`config.mk`:
```
export PLATFORM = asap7
export DESIGN_NAME = stream_avg_div
export DESIGN_NICKNAME = d
export VERILOG_FILES = /design/src/rtl/stream_avg_div.sv
export SDC_FILE = /design/constraint.sdc
export NUM_CORES = 1
export LEC_CHECK = 0
export BUFFER_PORTS_ARGS = -buffer_cell BUFx4_ASAP7_75t_R
export CAP_MARGIN = 20
export CORE_ASPECT_RATIO = 1.25
export CORE_MARGIN = 1.5
export CORE_UTILIZATION = 65
export CORNER = BC
export DETAILED_ROUTE_END_ITERATION = 6
export PLACE_DENSITY = 0.88
export SYNTH_ARGS = -nofsm -noshare
export SYNTH_HDL_FRONTEND = slang
export SYNTH_SLANG_ARGS = --single-unit
```
`constraint.sdc`:
```
# times in ps, capacitances in fF
create_clock -name clk -period 980 [get_ports clk]
set_input_delay 147 -clock clk [delete_from_list [all_inputs] [get_ports clk]]
set_output_delay 147 -clock clk [all_outputs]
set_load 10 [all_outputs]
```
`src/rtl/stream_avg_div.sv`:
```
// Streaming signed accumulate-then-divide unit.
// Accepts up to MAXCNT signed samples over valid/ready, sums them at full
// precision, divides the sum by a latched signed divisor with a bit-serial
// restoring divider and returns a saturated, truncated-toward-zero quotient.
module stream_avg_div #(
  parameter int DATAWIDTH = 16,
  parameter int MAXCNT    = 8,
  parameter int CNTW      = $clog2(MAXCNT + 1),
  parameter int ACCW      = DATAWIDTH + CNTW
) (
  input  logic                        clk,
  input  logic                        rst,
  input  logic                        start,
  input  logic [CNTW-1:0]             num_samples,
  input  logic signed [DATAWIDTH-1:0] num,
  input  logic                        in_valid,
  input  logic signed [DATAWIDTH-1:0] in_data,
  output logic                        in_ready,
  output logic                        out_valid,
  input  logic                        out_ready,
  output logic signed [DATAWIDTH-1:0] avg,
  output logic                        sat,
  output logic                        div_zero
);

  localparam int ITW = $clog2(ACCW + 1);

  typedef enum logic [1:0] {IDLE, ACCUM, DIVIDE, DONE} state_t;

  state_t                      state, state_nxt;
  logic [CNTW-1:0]             cnt_left;
  logic signed [DATAWIDTH-1:0] num_q;
  logic signed [ACCW-1:0]      acc;
  logic [ACCW-1:0]             quo;
  logic [ACCW:0]               rem;
  logic [ITW-1:0]              iter;
  logic signed [DATAWIDTH-1:0] avg_q;
  logic                        sat_q;
  logic                        dz_q;

  logic [ACCW-1:0]             dvd;
  logic [ACCW:0]               dvs;
  logic [ACCW:0]               rem_sh;
  logic [ACCW:0]               rem_nx;
  logic [ACCW-1:0]             quo_nx;
  logic                        q_neg;
  logic signed [ACCW:0]        q_signed;
  logic [DATAWIDTH:0]          q_sat;
  logic                        xfer;

  // Requested count limited to the supported maximum.
  function automatic logic [CNTW-1:0] clamp_cnt(input logic [CNTW-1:0] n);
    if (n > CNTW'(MAXCNT)) return CNTW'(MAXCNT);
    return n;
  endfunction

  // Magnitude of the accumulator; the most negative sum maps to 2^(ACCW-1).
  function automatic logic [ACCW-1:0] abs_acc(input logic signed [ACCW-1:0] a);
    if (a[ACCW-1]) return $unsigned(-a);
    return $unsigned(a);
  endfunction

  // Magnitude of the divisor, zero-extended to the remainder width.
  function automatic logic [ACCW:0] abs_num(input logic signed [DATAWIDTH-1:0] d);
    logic [DATAWIDTH-1:0] m;
    m = d[DATAWIDTH-1] ? $unsigned(-d) : $unsigned(d);
    return {{(ACCW + 1 - DATAWIDTH){1'b0}}, m};
  endfunction

  // Clamp a wide signed quotient to DATAWIDTH; MSB of the result is the sat flag.
  function automatic logic [DATAWIDTH:0] sat_fn(input logic signed [ACCW:0] v);
    logic signed [ACCW:0] maxv;
    logic signed [ACCW:0] minv;
    maxv = {{(ACCW - DATAWIDTH + 2){1'b0}}, {(DATAWIDTH - 1){1'b1}}};
    minv = {{(ACCW - DATAWIDTH + 2){1'b1}}, {(DATAWIDTH - 1){1'b0}}};
    if (v > maxv) return {1'b1, maxv[DATAWIDTH-1:0]};
    if (v < minv) return {1'b1, minv[DATAWIDTH-1:0]};
    return {1'b0, v[DATAWIDTH-1:0]};
  endfunction

  assign in_ready  = (state == ACCUM);
  assign out_valid = (state == DONE);
  assign avg       = avg_q;
  assign sat       = sat_q;
  assign div_zero  = dz_q;
  assign xfer      = in_valid & in_ready;

  // One restoring-division step plus sign/saturation of the finished quotient.
  always_comb begin
    dvd    = (iter == '0) ? abs_acc(acc) : quo;
    dvs    = abs_num(num_q);
    rem_sh = {rem[ACCW-1:0], dvd[ACCW-1]};
    rem_nx = rem_sh;
    quo_nx = {dvd[ACCW-2:0], 1'b0};
    if (rem_sh >= dvs) begin
      rem_nx = rem_sh - dvs;
      quo_nx = {dvd[ACCW-2:0], 1'b1};
    end
    q_neg    = acc[ACCW-1] ^ num_q[DATAWIDTH-1];
    q_signed = $signed({1'b0, quo});
    if (q_neg) q_signed = -q_signed;
    q_sat    = sat_fn(q_signed);
  end

  // State register.
  always_ff @(posedge clk or posedge rst) begin
    if (rst) state <= IDLE;
    else     state <= state_nxt;
  end

  // Next-state decode.
  always_comb begin
    state_nxt = state;
    case (state)
      IDLE:   if (start) state_nxt = (clamp_cnt(num_samples) == '0) ? DIVIDE : ACCUM;
      ACCUM:  if (xfer && cnt_left == CNTW'(1)) state_nxt = DIVIDE;
      DIVIDE: if (num_q == '0 || iter == ITW'(ACCW)) state_nxt = DONE;
      DONE:   if (out_ready) state_nxt = IDLE;
      default: state_nxt = IDLE;
    endcase
  end

  // Operand latching, accumulation, division iterations and result registers.
  always_ff @(posedge clk or posedge rst) begin
    if (rst) begin
      cnt_left <= '0;
      num_q    <= '0;
      acc      <= '0;
      quo      <= '0;
      rem      <= '0;
      iter     <= '0;
      avg_q    <= '0;
      sat_q    <= 1'b0;
      dz_q     <= 1'b0;
    end else begin
      case (state)
        IDLE: begin
          if (start) begin
            num_q    <= num;
            cnt_left <= clamp_cnt(num_samples);
            acc      <= '0;
            quo      <= '0;
            rem      <= '0;
            iter     <= '0;
          end
        end
        ACCUM: begin
          if (xfer) begin
            acc      <= acc + {{CNTW{in_data[DATAWIDTH-1]}}, in_data};
            cnt_left <= cnt_left - CNTW'(1);
          end
        end
        DIVIDE: begin
          if (num_q == '0) begin
            avg_q <= '0;
            sat_q <= 1'b0;
            dz_q  <= 1'b1;
          end else if (iter != ITW'(ACCW)) begin
            rem  <= rem_nx;
            quo  <= quo_nx;
            iter <= iter + ITW'(1);
          end else begin
            avg_q <= q_sat[DATAWIDTH-1:0];
            sat_q <= q_sat[DATAWIDTH];
            dz_q  <= 1'b0;
          end
        end
        default: ;
      endcase
    end
  end

endmodule

```
==> results.txt, run 1 <==
- The flow ran to the end, and the final reports show no timing, DRC or antenna violations.
- Total routed wirelength: 2440 um
* Count of vias placed by the detailed router: 9484
- X dimension of the die: 15.8 um
- For this run, global-route usage on M2 was measured as 0.226.
- CP top delay family: adder cells
- Port Buf Inserts: 60
- CTS tree: done
- Critical path required time: 1016 ps
- Clock Latency Late Sink: 52 ps
* Inserted Clock Buffers: 9
- Transition at the pin with the smallest max-transition slack: 237 ps
* Delay of the slowest cell on the worst path: 34 ps
* Routability Congestion: 0.543
* Maximum clock insertion buffer count: 2
- The number of hold-slack violations in the final timing report was 0.
- Post-route DRC: 0
- Site row count: 58
* Worst max-slew margin expressed relative to the limit: 0.260
* Filler-free cell count of the finished design: 1229
* Critical Path Sink: acc[19]
- After detailed routing, the number of vias per cell comes to 7.72.
* Post-synth top area share: 0.300
* Source of the worst register-to-register timing path: num_q[0]
* List of cells traversed by the critical path: BUFx4 > AND2x2 > FAx1 > INVx1 > MAJx2 > MAJx2 > FAx1 > INVx1 > MAJx2 > AO221x1 > OA211x2 > NOR3x1 > AOI21x1 > OA211x2 > AOI21x1 > OR3x1 > AND3x1
* Mean post-synth cell area: 0.132 um2
- Detailed-routing iteration count for the pre-antenna-repair pass: 4
- Nets: 1153
* Warnings, synthesis: 1
- The global routing stage identified its most utilized layer as M2.
- The share of the Yosys chip area taken by registers is 0.300.
* Cell with the most instances on the worst path: MAJx2
- Antenna-violating nets left: 0
- After the first detailed-routing iteration, the DRC count stood at 281.
- In the synthesized netlist, the cells that appear most often are DFFASRHQNx1 (105), AO21x1 (94), INVx1 (92).
* Layout Area Growth over Synthesis: 8.27%
- CP max stage cell: OA211x2
- First-pass GRT wire length: 4020 um
- Derived from the worst setup path, the maximum achievable clock frequency is 2.24 GHz.
- After detailed placement, the total cell area comes to 141 um2.
* Cell area after technology mapping: 133 um2
* Post-synthesis sequential element count: 105
- Across the VDD grid, the largest voltage drop is 0.00318 V.
* Final core occ: 0.720
- Class of the tightest hold or removal check: reg -> reg
* WP data arrival: 483 ps
- For this run, the total global-route usage over all layers was measured as 0.0985.
- For this design, the CTS-stage hold fixing added 0 buffers.
- Placeable core region: 200 um2
- Maximum number of pins on one net before global-route repair: 71
- The tree is rooted in a BUFx4.
- Post-route total power: 1.56 mW
* Top FF cell, synth: DFFASRHQNx1
- Setup repair after global routing left no endpoint under its margin.
* Cell count of the worst reg-to-reg path: 7
- Filler cell count in the final layout: 1048
- Launching element of the worst setup path: in_data[0]
- 61 I/O pins were placed.
- In this run, post-CTS repair resized a total of 0 instances.
- The worst setup path is launched from an input port.
- Antenna cell count: 0
* Number of global-route vias before repair: 8641
- Setup crit end kind: register
* Dominant cell by count in the synthesized netlist: DFFASRHQNx1
* Top fanout value on the critical path: 4
* Number of logic stages on the critical path including buffering: 17
- Biggest area consumer among synthesized cells: DFFASRHQNx1
* Die Ht: 19.0 um
* Minimum period implied by the final worst setup slack: 447 ps
- Post-route design area: 144 um2
- Number of max-cap violations: 0
- GRT M3 Usage: 0.213
- In the finished design, the share of the clock period the worst path needs comes to 0.456.
* Cell total after placement: 1213
* Distinct cell type count of the synthesized netlist: 43
* Max-slew violations: 0
- Clock transition time at the flip-flop clock pins of the worst setup and hold paths: 24 ps
- Average wire per cell in the routed design: 1.98 um
* Worst setup path category: in -> reg
* Routing usage on M4: 0.0193
- Effective utilization at floorplan: 0.665
- The H-tree was split into 3 levels.
- The die covers 299 um2.
* Final global-route overflow total: 0
- Of the cells placed in the final design, the portion with a size suffix greater than 1 is 0.298.
- Across all register-to-register paths, the minimum setup slack is 537 ps.
- Sorting the synthesized cells by area gives the leading types as DFFASRHQNx1 (30%), XNOR2x2 (8.8%), AO21x1 (6.2%).
* Half-perimeter wire length after detailed placement: 1840 um
- In this run the static leakage power is 79.8 nW.
- The endpoint identified for the worst register-to-register timing path is quo[6].
- WP buf/inv: 3
- Between clock sinks in the finished design, the worst skew comes to 5.28 ps.
- Setup tns final: 0 ps
- Post-synth ARST share: 1.00
* Pwr Density: 10900 nW/um2
- Number of setup buffers added after CTS: 0
- The tree built by TritonCTS fans out to 105 sinks.
- Total of endpoints with negative setup slack in the final report: 0
- The cell count after synthesis came out at 1005.
[how the worst min path moves through the flow]
stage / from / endpoint / cells after the start
2_1_floorplan: rem[19] / rem[19] / 1
3_3_place_gp: rem[19] / rem[19] / 1
3_5_place_dp: rem[19] / rem[19] / 1
4_1_cts: rem[19] / rem[19] / 1
5_1_grt: rem[19] / rem[19] / 1
6_report: rem[19] / rem[19] / 1
[area by class of cell]
class,count,area [um2],area share
Sequential cell,105,39.8,0.277
Multi-Input combinational cell,733,83.0,0.578
Inverter,92,4.04,0.0281
Timing Repair Buffer,62,6.30,0.0439
Clock buffer,10,0.991,0.00690
Tie cell,105,4.59,0.0320
Clock inverter,6,1.49,0.0104
Tap cell,116,3.38,0.0236
[placed cells by master (no fill, tap or decap), drive strengths merged, types with 2 or more instances in the layout]
cell         n
AO22         5
AND3        44
OA211       28
XNOR2       78
XOR2        19
OAI22       16
BUF         72
DFFASRHQN  105
OR5          3
AOI22        6
AO31         6
MAJ         18
AND5        10
OA31         4
CKINVDC      4
NOR2        48
AOI21       20
NAND3       10
AO32        18
INV         94
AND4        21
TIEHI      105
OAI21       40
AOI221       2
AO211        2
NAND2       49
OA21        38
OR3         51
AND2        37
FA           4
OR2         25
AO221       20
AO21        94
OR4          9
AOI211       5
[sequential cells by signal, indices dropped and copies added (netlist names), 2 cells and up]
signal	cells
acc	20
quo	20
rem	20
avg	16
num_q	16
iter	5
cnt_left	4
state	2
[routing by layer]
metal / wire (um) / vias to the layer above
M4: 238 / 47
M1: - / 3620
M7: 0 / -
M3: 1300 / 526
M6: 0 / 0
M2: 850 / 5291
M5: 53 / 0
[where the power goes]
group | total (mW) | switching (mW) | internal (mW)
logic | 1.13 | 0.515 | 0.614
registers | 0.340 | 0.123 | 0.217
clock network | 0.0924 | 0.0628 | 0.0296
[metrics by stage]
stage	setup slack, ps	hold slack (ps)
final	533	39.7
after global routing	527	40.7
after CTS	536	39.3
after detailed placement	481	38.9
after global placement	485	38.6
after floorplan	518	37.2
[cells by family after synthesis]
family,share of synthesized area
other,0.000330
and+or+nand+nor,0.216
DFF,0.300
buffers and inverters,0.0737
xor gates and xnor gates,0.118
adders and majority gates,0.0240
AOI/OAI and AO/OA,0.268
Note: power is estimated with default switching activity, not from simulation.
==> run 2, diff against run 1 <==
--- a/config.mk
+++ b/config.mk
@@ -9,10 +9,10 @@
 export CAP_MARGIN = 20
 export CORE_ASPECT_RATIO = 1.25
 export CORE_MARGIN = 1.5
-export CORE_UTILIZATION = 65
+export CORE_UTILIZATION = 56
 export CORNER = BC
 export DETAILED_ROUTE_END_ITERATION = 6
-export PLACE_DENSITY = 0.88
+export PLACE_DENSITY = 0.81
 export SYNTH_ARGS = -nofsm -noshare
 export SYNTH_HDL_FRONTEND = slang
 export SYNTH_SLANG_ARGS = --single-unit
==> constraint.sdc (replaced) <==
# times in ps, capacitances in fF
create_clock -name clk -period 404 [get_ports clk]
set_input_delay 60.6 -clock clk [delete_from_list [all_inputs] [get_ports clk]]
set_output_delay 60.6 -clock clk [all_outputs]
set_load 10 [all_outputs]
==> run 2 against run 1 <==
Utilization decreased by 9.1 points. Clock skew up 0.097 ps. Die area is 13% higher. Combinational power grew to 2.6 times the previous value. Register-to-register slack got worse by 530 ps. Highest routed layer unchanged. Cell count grew 3.4%. Sequential share of layout area decreased by 0.57 points. Design area grew 2.1%. Largest power group unchanged. Sequential power increased by 120%.
==> results.txt, run 2 (synthesis results as in run 1) <==
- The net count of the finished layout is 1185.
* Port Buf Inserts: 60
- In this run the static leakage power is 82.7 nW.
* Post-route DRC: 0
- The largest registers in the layout are acc (20), quo (20), rem (20).
- Of the available clock period, the critical path in the final layout requires 0.974.
- Summing all placed instances gives a cell area of 144 um2.
- Share of layout cells above drive strength 1: 0.318
- After detailed routing, the average wire length per cell comes to 2.03 um.
- Source of the worst register-to-register timing path: acc[1]
- X dimension of the die: 16.8 um
- In this run the critical register-to-register path is captured at acc[17].
- The congestion estimate from routability-driven global placement came to 0.571.
- Top-Level Pins: 61
- Setup repair after global routing left no endpoint under its margin.
* Effective utilization at floorplan: 0.569
* Setup clock skew after layout: 5.38 ps
- In this run the tightest slew margin relative to its limit is 0.480.
- Critical Path Source Type: register
- In this run the post-CTS setup repair buffer count came out at 0.
- Die Ht: 20.2 um
- Clock latency on the worst-skew pair, taken at its later pin, is 53 ps.
- The total overflow left after global routing is 0.
- Dividing the detail-routed via count by the number of cells gives 7.63.
- The number of cells on the worst reg-to-reg path is 16.
- The top cell types in the final layout, fill and taps aside, are DFFASRHQNx1 (105), TIEHIx1 (105), AO21x1 (94).
- Total routed wirelength: 2580 um
- The startpoint identified for the worst hold timing path is num[7].
- Placeable core region: 233 um2
- For the worst setup path, the data required time is 446 ps.
* Root Buffer: BUFx4
- Total Die Area: 339 um2
* Min-Delay Endpoint: num_q[7]
- The detailed router placed 9696 vias in this run.
- Number of global-route vias before repair: 8868
* CTS Sinks: 105
- Setup crit end kind: register
- Along the worst hold path, the cell count comes to 2.
- The number of gates resized after CTS was 0.
- Relative to the synthesized area, the layout overhead comes to 10.5%.
- CTS tree: done
- Slack of the worst reg-to-reg path: 11 ps
* Worst setup path category: reg -> reg
* Site row count: 63
* Final core occ: 0.628
* DR iter-0 viols: 236
- Transition at the pin with the smallest max-transition slack: 166 ps
* Maximum frequency from static timing analysis: 2.54 GHz
* Half-perimeter wire length after detailed placement: 1980 um
- The repair_antennas step left the layout with diodes totalling 0.
* Max-slew violations: 0
- Total of endpoints with negative setup slack in the final report: 0
* Clock transition time at the flip-flop clock pins of the worst setup and hold paths: 26 ps
- Along the worst path, the maximum fanout reaches 6.
* Post-route design area: 147 um2
- The flow ran to the end, and the final reports show no timing, DRC or antenna violations.
* Antenna-violating nets left: 0
- CTS built an H-tree with a depth of 3.
- Minimum period implied by the final worst setup slack: 393 ps
- Class of the tightest hold or removal check: in -> reg
- The first global-routing pass estimated 4190 um of wire.
* Inserted Clock Buffers: 9
- The number of hold buffers added after CTS was 0.
- Setup tns final: 0 ps
- Total Routing Usage GR: 0.0920
- Pwr Density: 26300 nW/um2
* Detailed-routing iteration count for the pre-antenna-repair pass: 4
- Peak supply drop: 0.00753 V
- The number of hold-slack violations in the final timing report was 0.
- Entering global routing, the biggest net connects 46 pins.
* Number of max-cap violations: 0
- In this run the deepest clock path goes through 2 buffers.
- WP data arrival: 435 ps
run 2: cell count changes in the layout (fill, tap and decap cells not counted):
cell and delta:
INVx4 -2, INVx3 +1, BUFx6f +2, BUFx8 +1
CKINVDCx8 -1, BUFx12 +1, BUFx2 -1, BUFx3 +30
INVx5 +2, CKINVDCx5p33 -1
run 2: worst max-delay path, stage by stage (launching register included):
cell         delay (ps)
DFFASRHQNx1          60
INVx1                19
FAx1                 25
INVx1                12
MAJx2                23
MAJx2                24
FAx1                 23
INVx1                12
MAJx2                22
AO221x1              27
OA211x2              34
NOR3x1               10
AOI21x1              15
OA211x2              25
AO22x1               22
OAI21x1              10
AO21x1               16
run 2: layout make-up:
type | instances | area, um2
Clock inverter | 5 | 0.948
Fill cell | 1251 | 86.7
Timing Repair Buffer | 94 | 9.21
Clock buffer | 11 | 1.33
Tie cell | 105 | 4.59
Tap cell | 126 | 3.67
Sequential cell | 105 | 39.8
Inverter | 92 | 4.04
Multi-Input combinational cell | 733 | 83.0
run 2: how the worst max path moves through the flow:
stage | start | to
after floorplan | acc[0] | acc[17]
after global placement | in_data[0] | acc[17]
after detailed placement | in_data[0] | acc[17]
after CTS | acc[1] | acc[17]
after global routing | acc[1] | acc[17]
final | acc[1] | acc[17]
run 2: routing by layer:
layer | wire (um) | global-route usage | vias to the layer above
M1 | - | - | 3684
M2 | 907 | 0.204 | 5374
M3 | 1380 | 0.203 | 587
M4 | 240 | 0.0167 | 51
M5 | 53 | 0.0196 | 0
M6 | 0 | 0 | 0
M7 | 0 | 0 | -
run 2: stage by stage:
stage	setup WS, ps	hold slack (ps)	power [mW]	cells
6_report	10.6	24.4	3.86	1271
5_1_grt	2.81	21.9	3.99	1271
4_1_cts	13.0	23.4	3.85	1271
3_5_place_dp	0.0368	38.7	3.61	1255
3_3_place_gp	3.72	38.4	3.58	1255
2_1_floorplan	19.1	37.2	3.41	1109
run 2: report_power, final:
group	switching [mW]	leakage (nW)	internal, mW
combinational	1.35	69.7	1.53
clock	0.148	1.49	0.0928
sequential	0.207	11.5	0.526
